`src/rtl/hazard_pkg.sv`:
```
// rtl/hazard_pkg.sv - shared forwarding encodings and stall-cause indices
package hazard_pkg;

    typedef enum logic [1:0] {
        FWD_D_NONE = 2'b00,
        FWD_D_E    = 2'b01,
        FWD_D_M    = 2'b10,
        FWD_D_W    = 2'b11
    } fwd_d_t;

    typedef enum logic [1:0] {
        FWD_E_NONE = 2'b00,
        FWD_E_M    = 2'b01,
        FWD_E_W    = 2'b10
    } fwd_e_t;

    // Bit positions of the individual stall causes within the cause vector.
    localparam int STALL_LW   = 0;
    localparam int STALL_BR   = 1;
    localparam int STALL_SB   = 2;
    localparam int STALL_FULL = 3;
    localparam int N_STALL    = 4;

endpackage

```
`src/rtl/hazard_scoreboard_if.sv`:
```
// rtl/hazard_scoreboard_if.sv - pipeline <-> hazard unit signal bundle
interface hazard_scoreboard_if #(
    parameter int NREG = 32,
    parameter int RA_W = $clog2(NREG)
);
    logic [RA_W-1:0] rs1_D, rs2_D, rd_D;
    logic [RA_W-1:0] rs1_E, rs2_E, rd_E;
    logic [RA_W-1:0] rd_M, rd_W;
    logic            we_reg_D, we_reg_E, we_reg_M, we_reg_W;
    logic            is_load_E, is_load_M;
    logic            branch_D, pred_miss_D;
    logic            mdu_issue_E;
    logic            mdu_done;
    logic [RA_W-1:0] mdu_rd;

    logic            stall_F, stall_D, flush_D, flush_E;
    logic [1:0]      forward_A_D, forward_B_D;
    logic [1:0]      forward_A_E, forward_B_E;
    logic            mdu_busy, mdu_full, stall_timeout;

    modport master (
        output rs1_D, rs2_D, rd_D, rs1_E, rs2_E, rd_E, rd_M, rd_W,
        output we_reg_D, we_reg_E, we_reg_M, we_reg_W,
        output is_load_E, is_load_M, branch_D, pred_miss_D,
        output mdu_issue_E, mdu_done, mdu_rd,
        input  stall_F, stall_D, flush_D, flush_E,
        input  forward_A_D, forward_B_D, forward_A_E, forward_B_E,
        input  mdu_busy, mdu_full, stall_timeout
    );

    modport slave (
        input  rs1_D, rs2_D, rd_D, rs1_E, rs2_E, rd_E, rd_M, rd_W,
        input  we_reg_D, we_reg_E, we_reg_M, we_reg_W,
        input  is_load_E, is_load_M, branch_D, pred_miss_D,
        input  mdu_issue_E, mdu_done, mdu_rd,
        output stall_F, stall_D, flush_D, flush_E,
        output forward_A_D, forward_B_D, forward_A_E, forward_B_E,
        output mdu_busy, mdu_full, stall_timeout
    );
endinterface

```
`src/rtl/hz_scoreboard.sv`:
```
// rtl/hz_scoreboard.sv - per-register MDU busy bits and outstanding-op counter
module hz_scoreboard #(
    parameter int NREG    = 32,
    parameter int RA_W    = $clog2(NREG),
    parameter int MAX_OUT = 2
) (
    input  logic            clk,
    input  logic            rst_n,
    input  logic            issue_en,
    input  logic            set_en,
    input  logic [RA_W-1:0] set_rd,
    input  logic            done_en,
    input  logic [RA_W-1:0] clr_rd,
    output logic [NREG-1:0] busy,
    output logic            mdu_busy,
    output logic            mdu_full
);
    localparam int CNT_W = $clog2(MAX_OUT + 1);
    localparam logic [CNT_W-1:0] CNT_MAX = CNT_W'(MAX_OUT);

    logic [NREG-1:0]  busy_nxt;
    logic [CNT_W-1:0] out_cnt;
    logic             inc, dec;

    // Clear is applied before set so a same-register set/clear leaves the bit set.
    always_comb begin
        busy_nxt = busy;
        if (done_en) busy_nxt[clr_rd] = 1'b0;
        if (set_en)  busy_nxt[set_rd] = 1'b1;
        busy_nxt[0] = 1'b0;
    end

    // A done with nothing outstanding (e.g. after a reset) is dropped.
    assign inc = issue_en;
    assign dec = done_en && (out_cnt != '0);

    always_ff @(posedge clk or negedge rst_n) begin
        if (!rst_n) begin
            busy    <= '0;
            out_cnt <= '0;
        end else begin
            busy <= busy_nxt;
            if (inc && !dec && out_cnt != CNT_MAX)
                out_cnt <= out_cnt + CNT_W'(1);
            else if (dec && !inc)
                out_cnt <= out_cnt - CNT_W'(1);
        end
    end

    assign mdu_busy = (out_cnt != '0);
    assign mdu_full = (out_cnt == CNT_MAX);

endmodule

```
`src/rtl/hazard_scoreboard.sv`:
```
// rtl/hazard_scoreboard.sv - forwarding select, stall/flush control and stall watchdog
module hazard_scoreboard
    import hazard_pkg::*;
#(
    parameter int NREG    = 32,
    parameter int RA_W    = $clog2(NREG),
    parameter int MAX_OUT = 2,
    parameter int TMO_W   = 8
) (
    input  logic                clk,
    input  logic                rst_n,
    hazard_scoreboard_if.slave  hif
);
    logic [NREG-1:0]    busy;
    logic [N_STALL-1:0] cause;
    logic               hz;
    logic               issue_en, set_en;
    logic [TMO_W-1:0]   wd_cnt, wd_nxt;
    logic               timeout_q;

    function automatic logic src_hit(input logic [RA_W-1:0] rs, input logic [RA_W-1:0] rd);
        return (rs != '0) && (rs == rd);
    endfunction

    function automatic logic d_hit(input logic [RA_W-1:0] rd);
        return src_hit(hif.rs1_D, rd) || src_hit(hif.rs2_D, rd);
    endfunction

    function automatic logic [1:0] fwd_d(input logic [RA_W-1:0] rs);
        if (hif.we_reg_E && src_hit(rs, hif.rd_E))      return FWD_D_E;
        else if (hif.we_reg_M && src_hit(rs, hif.rd_M)) return FWD_D_M;
        else if (hif.we_reg_W && src_hit(rs, hif.rd_W)) return FWD_D_W;
        else                                            return FWD_D_NONE;
    endfunction

    function automatic logic [1:0] fwd_e(input logic [RA_W-1:0] rs);
        if (hif.we_reg_M && src_hit(rs, hif.rd_M))      return FWD_E_M;
        else if (hif.we_reg_W && src_hit(rs, hif.rd_W)) return FWD_E_W;
        else                                            return FWD_E_NONE;
    endfunction

    assign hif.forward_A_D = fwd_d(hif.rs1_D);
    assign hif.forward_B_D = fwd_d(hif.rs2_D);
    assign hif.forward_A_E = fwd_e(hif.rs1_E);
    assign hif.forward_B_E = fwd_e(hif.rs2_E);

    always_comb begin
        cause             = '0;
        cause[STALL_LW]   = hif.is_load_E && d_hit(hif.rd_E);
        cause[STALL_BR]   = hif.branch_D &&
                            ((hif.is_load_M && d_hit(hif.rd_M)) ||
                             (hif.we_reg_E  && d_hit(hif.rd_E)));
        cause[STALL_SB]   = ((hif.rs1_D != '0) && busy[hif.rs1_D]) ||
                            ((hif.rs2_D != '0) && busy[hif.rs2_D]) ||
                            (hif.we_reg_D && busy[hif.rd_D]);
        cause[STALL_FULL] = hif.mdu_full && hif.mdu_issue_E && !hif.mdu_done;
    end

    assign hz          = |cause;
    assign hif.stall_F = hz;
    assign hif.stall_D = hz;
    assign hif.flush_E = hz;
    assign hif.flush_D = hif.pred_miss_D && !hz;

    // A flushed E-stage issue never reaches the MDU, so it is not tracked.
    assign issue_en = hif.mdu_issue_E && !hz;
    assign set_en   = issue_en && (hif.rd_E != '0);

    hz_scoreboard #(
        .NREG    (NREG),
        .RA_W    (RA_W),
        .MAX_OUT (MAX_OUT)
    ) u_sb (
        .clk      (clk),
        .rst_n    (rst_n),
        .issue_en (issue_en),
        .set_en   (set_en),
        .set_rd   (hif.rd_E),
        .done_en  (hif.mdu_done),
        .clr_rd   (hif.mdu_rd),
        .busy     (busy),
        .mdu_busy (hif.mdu_busy),
        .mdu_full (hif.mdu_full)
    );

    always_comb begin
        wd_nxt = '0;
        if (hz) wd_nxt = (&wd_cnt) ? wd_cnt : wd_cnt + TMO_W'(1);
    end

    // Flag rises on the same edge the counter lands on all-ones.
    always_ff @(posedge clk or negedge rst_n) begin
        if (!rst_n) begin
            wd_cnt    <= '0;
            timeout_q <= 1'b0;
        end else begin
            wd_cnt    <= wd_nxt;
            timeout_q <= timeout_q || (&wd_nxt);
        end
    end

    assign hif.stall_timeout = timeout_q;

endmodule

```
`src/flat_wrapper.sv`:
```
// flat-port wrapper written by rule: the top's interface ports become plain ports
module hazard_scoreboard_flat import hazard_pkg::*;
#(
    parameter int NREG    = 32,
    parameter int RA_W    = $clog2(NREG),
    parameter int MAX_OUT = 2,
    parameter int TMO_W   = 8
)
  (clk, rst_n, hif_rs1_D, hif_rs2_D, hif_rd_D, hif_rs1_E, hif_rs2_E, hif_rd_E, hif_rd_M, hif_rd_W, hif_we_reg_D, hif_we_reg_E, hif_we_reg_M, hif_we_reg_W, hif_is_load_E, hif_is_load_M, hif_branch_D, hif_pred_miss_D, hif_mdu_issue_E, hif_mdu_done, hif_mdu_rd, hif_stall_F, hif_stall_D, hif_flush_D, hif_flush_E, hif_forward_A_D, hif_forward_B_D, hif_forward_A_E, hif_forward_B_E, hif_mdu_busy, hif_mdu_full, hif_stall_timeout);
  hazard_scoreboard_if #(.NREG(NREG), .RA_W(RA_W)) hif_i ();
  input  logic clk;
  input  logic rst_n;
  input wire logic [$bits(hif_i.rs1_D)-1:0] hif_rs1_D;
  input wire logic [$bits(hif_i.rs2_D)-1:0] hif_rs2_D;
  input wire logic [$bits(hif_i.rd_D)-1:0] hif_rd_D;
  input wire logic [$bits(hif_i.rs1_E)-1:0] hif_rs1_E;
  input wire logic [$bits(hif_i.rs2_E)-1:0] hif_rs2_E;
  input wire logic [$bits(hif_i.rd_E)-1:0] hif_rd_E;
  input wire logic [$bits(hif_i.rd_M)-1:0] hif_rd_M;
  input wire logic [$bits(hif_i.rd_W)-1:0] hif_rd_W;
  input wire logic [$bits(hif_i.we_reg_D)-1:0] hif_we_reg_D;
  input wire logic [$bits(hif_i.we_reg_E)-1:0] hif_we_reg_E;
  input wire logic [$bits(hif_i.we_reg_M)-1:0] hif_we_reg_M;
  input wire logic [$bits(hif_i.we_reg_W)-1:0] hif_we_reg_W;
  input wire logic [$bits(hif_i.is_load_E)-1:0] hif_is_load_E;
  input wire logic [$bits(hif_i.is_load_M)-1:0] hif_is_load_M;
  input wire logic [$bits(hif_i.branch_D)-1:0] hif_branch_D;
  input wire logic [$bits(hif_i.pred_miss_D)-1:0] hif_pred_miss_D;
  input wire logic [$bits(hif_i.mdu_issue_E)-1:0] hif_mdu_issue_E;
  input wire logic [$bits(hif_i.mdu_done)-1:0] hif_mdu_done;
  input wire logic [$bits(hif_i.mdu_rd)-1:0] hif_mdu_rd;
  output wire logic [$bits(hif_i.stall_F)-1:0] hif_stall_F;
  output wire logic [$bits(hif_i.stall_D)-1:0] hif_stall_D;
  output wire logic [$bits(hif_i.flush_D)-1:0] hif_flush_D;
  output wire logic [$bits(hif_i.flush_E)-1:0] hif_flush_E;
  output wire logic [$bits(hif_i.forward_A_D)-1:0] hif_forward_A_D;
  output wire logic [$bits(hif_i.forward_B_D)-1:0] hif_forward_B_D;
  output wire logic [$bits(hif_i.forward_A_E)-1:0] hif_forward_A_E;
  output wire logic [$bits(hif_i.forward_B_E)-1:0] hif_forward_B_E;
  output wire logic [$bits(hif_i.mdu_busy)-1:0] hif_mdu_busy;
  output wire logic [$bits(hif_i.mdu_full)-1:0] hif_mdu_full;
  output wire logic [$bits(hif_i.stall_timeout)-1:0] hif_stall_timeout;
  assign hif_i.rs1_D = hif_rs1_D;
  assign hif_i.rs2_D = hif_rs2_D;
  assign hif_i.rd_D = hif_rd_D;
  assign hif_i.rs1_E = hif_rs1_E;
  assign hif_i.rs2_E = hif_rs2_E;
  assign hif_i.rd_E = hif_rd_E;
  assign hif_i.rd_M = hif_rd_M;
  assign hif_i.rd_W = hif_rd_W;
  assign hif_i.we_reg_D = hif_we_reg_D;
  assign hif_i.we_reg_E = hif_we_reg_E;
  assign hif_i.we_reg_M = hif_we_reg_M;
  assign hif_i.we_reg_W = hif_we_reg_W;
  assign hif_i.is_load_E = hif_is_load_E;
  assign hif_i.is_load_M = hif_is_load_M;
  assign hif_i.branch_D = hif_branch_D;
  assign hif_i.pred_miss_D = hif_pred_miss_D;
  assign hif_i.mdu_issue_E = hif_mdu_issue_E;
  assign hif_i.mdu_done = hif_mdu_done;
  assign hif_i.mdu_rd = hif_mdu_rd;
  assign hif_stall_F = hif_i.stall_F;
  assign hif_stall_D = hif_i.stall_D;
  assign hif_flush_D = hif_i.flush_D;
  assign hif_flush_E = hif_i.flush_E;
  assign hif_forward_A_D = hif_i.forward_A_D;
  assign hif_forward_B_D = hif_i.forward_B_D;
  assign hif_forward_A_E = hif_i.forward_A_E;
  assign hif_forward_B_E = hif_i.forward_B_E;
  assign hif_mdu_busy = hif_i.mdu_busy;
  assign hif_mdu_full = hif_i.mdu_full;
  assign hif_stall_timeout = hif_i.stall_timeout;
  hazard_scoreboard #(.NREG(NREG), .RA_W(RA_W), .MAX_OUT(MAX_OUT), .TMO_W(TMO_W)) u_core (.clk(clk), .rst_n(rst_n), .hif(hif_i));
endmodule
```
`config.mk`:
```
export PLATFORM = ihp-sg13g2
export DESIGN_NAME = hazard_scoreboard_flat
export DESIGN_NICKNAME = d
export VERILOG_FILES = /design/src/rtl/hazard_pkg.sv /design/src/rtl/hazard_scoreboard_if.sv /design/src/rtl/hz_scoreboard.sv /design/src/rtl/hazard_scoreboard.sv /design/src/flat_wrapper.sv
export SDC_FILE = /design/constraint.sdc
export NUM_CORES = 1
export LEC_CHECK = 0
export BUFFER_PORTS_ARGS = -buffer_cell sg13g2_buf_4
export CORE_ASPECT_RATIO = 1.4
export CORE_MARGIN = 24
export CORE_UTILIZATION = 58
export DETAILED_ROUTE_END_ITERATION = 16
export PLACE_DENSITY = 0.83
export RECOVER_POWER = 25
export SYNTH_ARGS = -nofsm -noshare
export SYNTH_HDL_FRONTEND = slang
export SYNTH_SLANG_ARGS = --single-unit
```
`constraint.sdc`:
```
create_clock -name clk -period 2.6 [get_ports clk]
set_input_delay 0.52 -clock clk [delete_from_list [all_inputs] [get_ports clk]]
set_output_delay 0.52 -clock clk [all_outputs]
set_load 0.01 [all_outputs]
```
==> Yosys cells after proc, flatten, opt, wreduce, memory -nomap -nowiden <==
Cells that the tools add are included.
W data, S select, Z words.
{ "word_totals": {"inputBits": 57, "ff_bits": 42, "output_inout_bits": 15} }
{ "op_classes": {"bitwise": 3, "reduce_logical": 58, "addsub": 3, "n_mux": 26, "order_cmp": 7, "eq_ne": 12} }
{ "op_table": {"columns": ["operator", "count"], "rows": [
  ["$mux W32", 2],
  ["$eq A5 B5 Y1", 10],
  ["$logic_and A1 B1 Y1", 38],
  ["$and A32 B32 Y32", 1],
  ["$not A32 Y32", 1],
  ["$or A32 B32 Y32", 1],
  ["$lt A5 B6 Y1 const B", 5],
  ["$reduce_bool A5 Y1", 5],
  ["$mux W2", 12],
  ["$mux W8", 2],
  ["$reduce_and A8 Y1", 2],
  ["$bmux W1 S5", 3],
  ["$demux W1 S5", 2],
  ["$ge A5 B1 Y1 const B", 2],
  ["$add A8 B1 Y8 const B", 1],
  ["$logic_or A1 B1 Y1", 6],
  ["$mux W1", 5],
  ["$logic_not A1 Y1", 4],
  ["$reduce_bool A2 Y1", 2],
  ["$reduce_or A4 Y1", 1],
  ["$add A2 B1 Y2 const B", 1],
  ["$eq A2 B2 Y1 const B", 1],
  ["$ne A2 B2 Y1 const B", 1],
  ["$sub A2 B1 Y2 const B", 1]
]} }

==> Depth between registers and ports, before layout <==
Gate-level depths: netlist (run 1).
{ "depth": {"depth_word": 13, "ltp_mapped": 12, "mapped_depth_nobuf": 7} }

==> Hierarchy <==
From an unflattened synthesis (run 1), not the netlist that was laid out.
{ "unflattened": {"cells_unflattened": 414, "area_unflattened_um2": 6791.2} }
{ "by_module_without_submodules": {"columns": ["mod", "area_per_inst_um2", "instances", "cells_each"], "rows": [
  ["hazard_scoreboard", 3701.3, 1, 243],
  ["hz_scoreboard", 3089.9, 1, 171]
]} }

==> Worst setup path after synthesis (run 1) <==
Ideal clock, no wire load.
{ "synth_path": {"kind": "input to output", "from": "in hif_rs1_D[0]", "to": "out hif_stall_D", "t_arrival_ps": 1728, "path_stages": 12, "setup_slack_ps": 352, "cell_sequence": "buf_16 buf_16 mux4_1 mux2_1 nand3_1 nand3_1 nor4_2 buf_8 and2_1 buf_2 inv_1 buf_1"} }
{ "synth_via": {"elab_chain_cells": 7, "word_cells_on_any_way": 18, "cone_classes": "eq/ne (2); mux (2); reduce/logical (14)"} }
{ "synth_rtl": {"columns": ["item", "line_no", "text"], "rows": [
  ["start: declaration", "flat_wrapper.sv:13", "input wire logic [$bits(hif_i.rs1_D)-1:0] hif_rs1_D;"],
  ["parallel branches: the longest is 6 deep, another holds $bmux W1 S5", null, null],
  ["$reduce_or A4 Y1 *", "hazard_scoreboard.sv:59", "assign hz = |cause;"],
  ["end: declaration", "flat_wrapper.sv:33", "output wire logic [$bits(hif_i.stall_D)-1:0] hif_stall_D;"]
]} }
Mark *: on every way between the ends. The select of a mux whose other input is x is not followed.

==> Worst setup path after layout (run 1) <==
{ "layout_path": {"from": "in hif_rd_D[2]", "to": "out hif_flush_D"} }
{ "layout_via": {"elab_chain_cells": 7} }
{ "layout_rtl": {"columns": ["item", "line_no", "text"], "rows": [
  ["start: declaration", "flat_wrapper.sv:15", "input wire logic [$bits(hif_i.rd_D)-1:0] hif_rd_D;"],
  ["$bmux W1 S5", "hazard_scoreboard.sv:55", "(hif.we_reg_D && busy[hif.rd_D]);"],
  ["$mux W1 (not written as such)", "hazard_scoreboard.sv:55", null],
  ["$logic_and A1 B1 Y1", "hazard_scoreboard.sv:55", null],
  ["$logic_or A1 B1 Y1", "hazard_scoreboard.sv:54", "((hif.rs2_D != '0) && busy[hif.rs2_D]) ||"],
  ["$reduce_or A4 Y1", "hazard_scoreboard.sv:59", null],
  ["$logic_not A1 Y1", "hazard_scoreboard.sv:63", "assign hif.flush_D = hif.pred_miss_D && !hz;"],
  ["$logic_and A1 B1 Y1", "hazard_scoreboard.sv:63", null],
  ["end: declaration", "flat_wrapper.sv:34", "output wire logic [$bits(hif_i.flush_D)-1:0] hif_flush_D;"]
]} }
No other way between the ends. The select of a mux whose other input is x is not followed.

==> impl_metrics.env, run 1 <==
export IMPL_cts_tree="built"
export IMPL_clkTransAtPathRegs_ps=40
export IMPL_place_ws_ps=210
export IMPL_rsz0062_at_grt="false"
export IMPL_switchingPower_mw=0.480
export IMPL_ios=72
export IMPL_drive_above_1_share_pct=18.3
export IMPL_critical_path_max_stage_delay_ps=240
export IMPL_antennaDiodeCount=0
export IMPL_path_cells="buf_4, buf_2, mux4_1, nor2_1, nor4_1, or4_1, a22oi_1, and2_1, and2_1, buf_4"
export IMPL_postCtsSetupBuffers=0
export IMPL_power_frac_seq_pct=59.9
export IMPL_synth_flop_cell="dfrbpq_1"
export IMPL_vias_per_cell=7.08
export IMPL_cts_path_max_buffers=2
export IMPL_min_path_cells=1
export IMPL_place_inst=465
export IMPL_ctsResizeCount=0
export IMPL_ys_seq_area_share_pct=31.5
export IMPL_min_from="u_core.hif.stall_timeout"
export IMPL_slew_violations=0
export IMPL_r2r_start="u_core.u_sb.busy[6]"
export IMPL_finalHoldViolations=0
export IMPL_slew_headroom_pct=81.9
export IMPL_worst_slack_ps=217
export IMPL_worstSetupPathType="in2out"
export IMPL_r2r_end="u_core.u_sb.busy[7]"
export IMPL_drt_pass1_iterations=4
export IMPL_grt_pass1_vias=3308
export IMPL_period_needed_ps=2380
export IMPL_dp_hpwl_mm=12.6
export IMPL_combPwrFrac_pct=25.3
export IMPL_initial_core_util_pct=60.5
export IMPL_crit_path_end_kind="output pin"
export IMPL_io_buffers=71
export IMPL_min_to="u_core.hif.stall_timeout"
export IMPL_htree_levels=3
export IMPL_cts_sinks=42
export IMPL_irDropWorstVdd_uv=3510
export IMPL_drt_initial_drc_count=235
export IMPL_wirelength_mm=15.2
export IMPL_final_nets=533
export IMPL_drv_fanout=0
export IMPL_synth_cell_types=35
export IMPL_period_share_pct=91.6
export IMPL_gr_usage_all_layers_pct=8.65
export IMPL_tap_cells=0
export IMPL_cts_hold_buf=0
export IMPL_dieArea_sq_um=23900
export IMPL_reg2regPathDepth=9
export IMPL_synth_fp_nets=461
export IMPL_layout_area_overhead_vs_synth_pct=13.4
export IMPL_route_vias_total=3396
export IMPL_grt_max_degree=9
export IMPL_synth_avg_cell_area_sq_um=16.2
export IMPL_holdCritPathClass="reg2reg"
export IMPL_syn_inst=404
export IMPL_antenna_found_initial=0
export IMPL_maxCapViolations=0
export IMPL_p_leak_nw=255
export IMPL_ys_ff_latch=42
export IMPL_grt_first_pass_wirelength_mm=23.5
export IMPL_setup_viol=0
export IMPL_synth_area_sq_um=6530
export IMPL_core_area_sq_um=10800
export IMPL_cp_start_kind="input pin"
export IMPL_final_setup_tns_ps=0
export IMPL_p_int_mw=1.47
export IMPL_grt_overflow_total=0
export IMPL_fin_worst_skew_ps=5.52
export IMPL_drc=0
export IMPL_ant_nets=0
export IMPL_worst_pin_slew_ps=454
export IMPL_ys_warn_count=1
export IMPL_reg2reg_slack_ps=780
export IMPL_crit_buf_inv=3
export IMPL_critPathRequiredTime_ps=2080
export IMPL_die_x_microns=138
export IMPL_p_sw_share_pct=24.6
export IMPL_arrival_ps=1860
export IMPL_die_h_microns=174
export IMPL_crit_slowest_cell="mux4_1"
export IMPL_clock_latency_ps=230
export IMPL_crit_fanout=7
export IMPL_gp_congestion=0.611
export IMPL_max_freq_mhz=420
export IMPL_cts_root_buffer="buf_4"
export IMPL_status="finished, final reports clean"
export IMPL_clock_power_share_pct=14.8
export IMPL_crit_family="simple AND/OR/NAND/NOR gates"
export IMPL_cts_buffers=9
export IMPL_rows=32
export IMPL_wl_per_cell_microns=31.6
export IMPL_fin_cells=480
export IMPL_power_density_nw_per_um2=264
power groups by stage:
stage	combinational [mW]	sequential, mW	clock (mW)
floorplan	0.361	1.13	0
global placement	0.477	1.17	0
detailed placement	0.490	1.18	0
CTS	0.492	1.17	0.293
global route	0.539	1.18	0.319
finish	0.493	1.17	0.288
layer usage:
layer   share of wire [%]  vias up  wire length [microns]  global-route usage (%)
Metal1                  -     1651                      -                       -
Metal5                  0        -                      0                       0
Metal3                 42      123                   6340                    12.2
Metal2                 54     1622                   8150                    23.7
Metal4                4.4        0                    669                  0.0572
cells in the mapped netlist (9+ instances only):
| cell | number | share of area, % |
|---|---|---|
| buf_4 | 10 | 2.2 |
| nand4_1 | 14 | 2.3 |
| dfrbpq_1 | 42 | 32 |
| inv_1 | 11 | 0.92 |
| mux2_1 | 11 | 3.1 |
| xor2_1 | 29 | 6.4 |
| nor2b_1 | 14 | 1.9 |
| buf_1 | 13 | 1.4 |
| xnor2_1 | 23 | 5.1 |
| nand2_1 | 22 | 2.4 |
| nor3_1 | 9 | 1.3 |
| o21ai_1 | 68 | 9.4 |
| a21oi_1 | 13 | 1.8 |
| nand3_1 | 13 | 1.8 |
| mux4_1 | 19 | 11 |
| nor2_1 | 21 | 2.3 |
| nor4_1 | 10 | 1.7 |
kinds of logic after synthesis:
family | Yosys count | synth area share, %
and+or+nand+nor | 140 | 20.3
AOI/OAI and AO/OA | 92 | 13.5
xor gates and xnor gates | 52 | 11.6
buffers and inverters | 47 | 8.72
DFF | 42 | 31.5
muxes | 31 | 14.4
worst max-delay path by stage:
stage,slack (ps),cells after the start,end,start
after floorplan,350,12,hif_stall_D,hif_rs1_D[0]
final,220,10,hif_flush_D,hif_rd_D[2]
after CTS,210,10,hif_flush_D,hif_rd_D[2]
after detailed placement,210,10,hif_flush_D,hif_rd_D[2]
after global placement,260,10,hif_flush_D,hif_rs1_D[0]
after global routing,110,10,hif_flush_D,hif_rd_D[2]
through the flow:
| step | total power, mW | cell area [sq um] | hold slack (ps) | utilization (%) |
|---|---|---|---|---|
| floorplan | 1.49 | 6530 | 280 | - |
| global placement | 1.65 | 7250 | 279 | 67.1 |
| detailed placement | 1.67 | 7250 | 279 | 67.1 |
| CTS | 1.95 | 7410 | 293 | 68.6 |
| global route | 2.04 | 7400 | 301 | 68.5 |
| finish | 1.95 | 7400 | 290 | 68.5 |
state kept, by name, indices dropped and copies added, names as in the netlist:
name                      cells
u_core.u_sb.out_cnt           2
u_core.u_sb.busy             31
u_core.hif.stall_timeout      1
u_core.wd_cnt                 8
cell type report:
class / count / area [sq um]
clock buffers: 9 / 131
clock inverters: 6 / 32.7
fillers: 546 / 3400
inverters: 11 / 59.9
multi-input cells: 315 / 3900
flip-flops and latches: 42 / 2060
repair buffers: 97 / 1220
worst register-to-register path, stage by stage (launching register included):
cell      delay, ps
dfrbpq_1        220
mux2_1          130
a221oi_1        160
nor4_1           90
or4_1           210
a22oi_1         160
buf_1           200
nand4_1         160
buf_1           220
o21ai_1         140
cell usage in the layout, fill, tap and decap left out, types with 13 or more instances in the layout:
cell      instances
nand2_1          22
dfrbpq_1         42
nor2_1           21
a21oi_1          13
inv_1            17
nor2b_1          14
buf_1            23
nand4_1          14
buf_4            79
xnor2_1          23
o21ai_1          68
mux4_1           19
nand3_1          13
xor2_1           29
Power figures use the tool's default switching activity.
==> inputs of run 2 (changes only) <==
- RECOVER_POWER: 25 -> not set
- TNS_END_PERCENT: not set -> 5
==> run 2 against run 1 <==
  * Sequential cell count is the same
  * Design area about the same
  * Fmax about the same
  * Via count decreased by 0.12%
  * Sequential power barely moved
  * Worst hold slack is the same
==> impl_metrics.env, run 2 (synthesis gave the netlist of run 1 again) <==
export IMPL_rows=32
export IMPL_clock_latency_ps=230
export IMPL_crit_buf_inv=3
export IMPL_irDropWorstVdd_uv=3510
export IMPL_grt_overflow_total=0
export IMPL_cp_start_kind="input pin"
export IMPL_final_nets=533
export IMPL_critical_path_max_stage_delay_ps=240
export IMPL_cts_hold_buf=0
export IMPL_antenna_found_initial=0
export IMPL_worst_slack_ps=216
export IMPL_drt_pass1_iterations=4
export IMPL_vias_per_cell=7.07
export IMPL_cts_root_buffer="buf_4"
export IMPL_die_h_microns=174
export IMPL_die_x_microns=138
export IMPL_antennaDiodeCount=0
export IMPL_final_cell_area_sq_um=7410
export IMPL_r2r_start="u_core.u_sb.busy[6]"
export IMPL_status="finished, final reports clean"
export IMPL_metal4WireLength_microns=704
export IMPL_setup_viol=0
export IMPL_dp_hpwl_mm=12.6
export IMPL_cp_startpoint="hif_rd_D[2]"
export IMPL_power_density_nw_per_um2=263
export IMPL_place_area_sq_um=7250
export IMPL_final_cell_mix="buf_4 (80), o21ai_1 (68), dfrbpq_1 (42)"
export IMPL_finalHoldViolations=0
export IMPL_reg2regPathDepth=9
export IMPL_htree_levels=3
export IMPL_period_share_pct=91.7
export IMPL_largest_reg_flops=31
export IMPL_crit_slowest_cell="mux4_1"
export IMPL_route_vias_total=3392
export IMPL_clkTransAtPathRegs_ps=40
export IMPL_initial_core_util_pct=60.5
export IMPL_gp_congestion=0.611
export IMPL_grt_max_degree=9
export IMPL_dieArea_sq_um=23900
export IMPL_min_from="u_core.hif.stall_timeout"
export IMPL_fin_worst_skew_ps=5.56
export IMPL_cts_tree="built"
export IMPL_tap_cells=0
export IMPL_core_area_sq_um=10800
export IMPL_gr_usage_all_layers_pct=8.65
export IMPL_holdCritPathClass="reg2reg"
export IMPL_crit_family="simple AND/OR/NAND/NOR gates"
export IMPL_ant_nets=0
export IMPL_worstSetupPathType="in2out"
export IMPL_min_path_cells=1
export IMPL_wl_per_cell_microns=31.5
export IMPL_path_depth=10
export IMPL_maxCapViolations=0
export IMPL_wirelength_mm=15.1
export IMPL_slew_headroom_pct=81.9
export IMPL_worst_pin_slew_ps=454
export IMPL_wl_metal3_mm=6.34
export IMPL_path_cells="buf_4, buf_2, mux4_1, nor2_1, nor4_1, or4_1, a22oi_1, and2_1, and2_1, buf_4"
export IMPL_drt_initial_drc_count=235
export IMPL_ctsResizeCount=0
export IMPL_max_freq_mhz=420
export IMPL_io_buffers=71
export IMPL_cts_buffers=9
export IMPL_layout_area_overhead_vs_synth_pct=13.5
export IMPL_crit_fanout=7
export IMPL_grt_pass1_vias=3308
export IMPL_wl_metal2_mm=8.10
export IMPL_power_total_mw=1.95
export IMPL_cts_path_max_buffers=2
export IMPL_p_leak_nw=255
export IMPL_final_setup_tns_ps=0
export IMPL_arrival_ps=1860
export IMPL_drv_fanout=0
export IMPL_ios=72
export IMPL_critPathRequiredTime_ps=2080
export IMPL_final_common_cell="buf_4"
export IMPL_crit_path_end_kind="output pin"
export IMPL_postCtsSetupBuffers=0
export IMPL_rsz0062_at_grt="false"
export IMPL_slew_violations=0
export IMPL_grt_first_pass_wirelength_mm=23.5
export IMPL_top_regs="u_core.u_sb.busy (31), u_core.wd_cnt (8), u_core.u_sb.out_cnt (2)"
export IMPL_period_needed_ps=2380
export IMPL_place_ws_ps=210
export IMPL_cts_sinks=42
export IMPL_regMostFlops="u_core.u_sb.busy"
export IMPL_drive_above_1_share_pct=18.5
export IMPL_drc=0
-- run 2: cell count changes in the layout (fill, tap and decap cells not counted) --
cell / delta
buf_4: +1
buf_1: -1
-- run 2: per-stage QoR --
stage          cells  hold slack [ps]  utilization [%]
2_1_floorplan    404              280                -
3_3_place_gp     465              279             67.1
3_5_place_dp     465              279             67.1
4_1_cts          480              293             68.6
5_1_grt          480              301             68.6
6_report         480              290             68.6
-- run 2: worst register-to-register path, delay by kind of cell (launching register included) --
kind,cells,stage delay [ps]
multiplexers,1,130
flip-flops,1,220
AO/OA/AOI/OAI,3,460
AND/OR/NAND/NOR,3,460
buffers and inverters,2,420
-- run 2: area by class of cell --
type	count	area, sq um
Multi-Input combinational cell	315	3900
Fill cell	545	3390
Sequential cell	42	2060
Timing Repair Buffer	97	1230
Clock buffer	9	131
Inverter	11	59.9
Clock inverter	6	32.7
-- run 2: path summary, 6_finish.rpt --
| path | end | slack (ps) |
|---|---|---|
| worst min-delay path | u_core.hif.stall_timeout | 290 |
| max in group asynchronous | u_core.u_sb.busy[9] | 1610 |
| worst min register to register | u_core.hif.stall_timeout | 290 |
| worst max register to register | u_core.u_sb.busy[7] | 780 |
| worst max-delay path | hif_flush_D | 220 |
| min in group asynchronous | u_core.u_sb.busy[27] | 660 |
-- run 2: per-layer routing --
| metal | share of wire, % | vias to the layer above | track usage [%] |
|---|---|---|---|
| Metal5 | 0 | - | 0 |
| Metal4 | 4.6 | 0 | 0.0572 |
| Metal3 | 42 | 126 | 12.2 |
| Metal2 | 54 | 1615 | 23.7 |
| Metal1 | - | 1651 | - |
-- run 2: power breakdown --
part | internal (mW) | switching, mW
registers | 1.06 | 0.106
clock network | 0.134 | 0.154
logic | 0.274 | 0.219
total | 1.47 | 0.479
==> inputs of run 3 (changes only) <==
- clock period: 2.6 -> 2.5 ns (I/O delays scaled with it)
==> run 3 against run 2 <==
  * Design area about the same
  * Register-to-register slack got worse by 60 ps
  * Critical path depth is the same
  * Die area unchanged
  * Sequential share of layout area about the same
  * Combinational power up 4.7%
  * Wire length is 0.21% lower
  * Largest cell class unchanged
  * Clock power grew 4%
  * Sequential power up 3%
  * Worst hold slack improved by 2.8 ps
==> impl_metrics.env, run 3 (synthesis gave the netlist of run 1 again) <==
export IMPL_status="finished, final reports clean"
export IMPL_cts_tree="built"
export IMPL_rows=32
export IMPL_final_setup_tns_ps=0
export IMPL_top_layer="Metal4"
export IMPL_clock_latency_ps=230
export IMPL_drive_above_1_share_pct=18.6
export IMPL_dp_hpwl_mm=12.5
export IMPL_finalHoldViolations=0
export IMPL_finalHoldWorstSlack_ps=293
export IMPL_max_freq_mhz=423
export IMPL_place_ws_ps=129
export IMPL_layout_area_overhead_vs_synth_pct=13.4
export IMPL_final_common_cell="buf_4"
export IMPL_gr_usage_all_layers_pct=8.53
export IMPL_final_nets=532
export IMPL_critPathRequiredTime_ps=2000
export IMPL_worst_slack_ps=135
export IMPL_antenna_found_initial=0
export IMPL_wirelength_mm=15.1
export IMPL_die_h_microns=174
export IMPL_wl_metal2_mm=7.90
export IMPL_postCtsSetupBuffers=0
export IMPL_drv_fanout=0
export IMPL_regMostFlops="u_core.u_sb.busy"
export IMPL_cts_buffers=9
export IMPL_crit_fanout=7
export IMPL_drt_initial_drc_count=267
export IMPL_final_cell_area_sq_um=7410
export IMPL_htree_levels=3
export IMPL_die_x_microns=138
export IMPL_cts_sinks=42
export IMPL_dieArea_sq_um=23900
export IMPL_wl_metal3_mm=6.31
export IMPL_final_cell_mix="buf_4 (81), o21ai_1 (68), dfrbpq_1 (42)"
export IMPL_place_area_sq_um=7240
export IMPL_arrival_ps=1860
export IMPL_setup_viol=0
export IMPL_drt_pass1_iterations=4
export IMPL_cts_path_max_buffers=2
export IMPL_power_density_nw_per_um2=274
export IMPL_metal4WireLength_microns=901
export IMPL_slew_headroom_pct=81.7
export IMPL_p_leak_nw=262
export IMPL_ctsResizeCount=0
export IMPL_grt_pass1_vias=3334
export IMPL_rsz0062_at_grt="false"
export IMPL_cp_start_kind="input pin"
export IMPL_crit_path_end_kind="output pin"
export IMPL_clock_power_share_pct=14.8
export IMPL_p_int_mw=1.53
export IMPL_cts_hold_buf=0
export IMPL_holdCritPathClass="reg2reg"
export IMPL_cts_root_buffer="buf_4"
export IMPL_route_vias_total=3444
export IMPL_wl_per_cell_microns=31.5
export IMPL_maxCapViolations=0
export IMPL_grt_first_pass_wirelength_mm=23.1
export IMPL_core_area_sq_um=10800
export IMPL_initial_core_util_pct=60.5
export IMPL_clkTransAtPathRegs_ps=40
export IMPL_drc=0
export IMPL_fin_cells=479
export IMPL_tap_cells=0
export IMPL_worstSetupPathType="in2out"
export IMPL_io_buffers=71
export IMPL_power_frac_seq_pct=59.8
export IMPL_period_needed_ps=2360
export IMPL_combPwrFrac_pct=25.4
export IMPL_power_total_mw=2.03
export IMPL_period_share_pct=94.6
export IMPL_ios=72
export IMPL_slew_violations=0
export IMPL_grt_overflow_total=0
export IMPL_antennaDiodeCount=0
export IMPL_top_regs="u_core.u_sb.busy (31), u_core.wd_cnt (8), u_core.u_sb.out_cnt (2)"
export IMPL_grt_max_degree=9
export IMPL_place_inst=464
export IMPL_ant_nets=0
export IMPL_vias_per_cell=7.19
export IMPL_gp_congestion=0.609
export IMPL_p_sw_share_pct=24.6
export IMPL_largest_reg_flops=31
export IMPL_fin_worst_skew_ps=4.58
export IMPL_irDropWorstVdd_uv=4330
export IMPL_fin_util_pct=68.6
export IMPL_worst_pin_slew_ps=459
export IMPL_switchingPower_mw=0.499
run 3: power groups by stage:
stage / clock network [mW] / registers (mW) / logic, mW
2_1_floorplan: 0 / 1.18 / 0.375
3_5_place_dp: 0 / 1.22 / 0.512
6_report: 0.300 / 1.21 / 0.516
3_3_place_gp: 0 / 1.22 / 0.497
5_1_grt: 0.329 / 1.22 / 0.563
4_1_cts: 0.305 / 1.21 / 0.514
run 3: path summary, 6_finish.rpt:
| path | startpoint | endpoint | slack [ps] | depth (start not counted) |
|---|---|---|---|---|
| setup / recovery | hif_rs1_D[0] | hif_flush_D | 140 | 10 |
| setup reg to reg | u_core.u_sb.busy[15] | u_core.u_sb.busy[20] | 720 | 9 |
| max in group asynchronous | rst_n | u_core.u_sb.busy[12] | 1480 | 3 |
| hold reg to reg | u_core.hif.stall_timeout | u_core.hif.stall_timeout | 290 | 1 |
| hold / removal | u_core.hif.stall_timeout | u_core.hif.stall_timeout | 290 | 1 |
| min in group asynchronous | rst_n | u_core.u_sb.busy[25] | 480 | 1 |
run 3: layer usage:
metal   vias to the layer above  GRT usage, %
Metal5                        -             0
Metal1                     1646             -
Metal4                        0         0.553
Metal2                     1647          22.8
Metal3                      151          12.1
run 3: critical path, stage by stage:
cell	delay, ps
buf_4	100
buf_2	150
mux4_1	250
mux2_1	110
nand3_1	50
nand3_1	100
nor4_2	240
and2_1	170
and2_1	100
buf_4	90
run 3: final cells by class:
cell class,instances,area (sq um)
multi-input combinational,315,3900
fill,525,3390
sequential,42,2060
timing repair buffer,96,1220
clock buffer,9,131
inverter,11,59.9
clock inverter,6,32.7
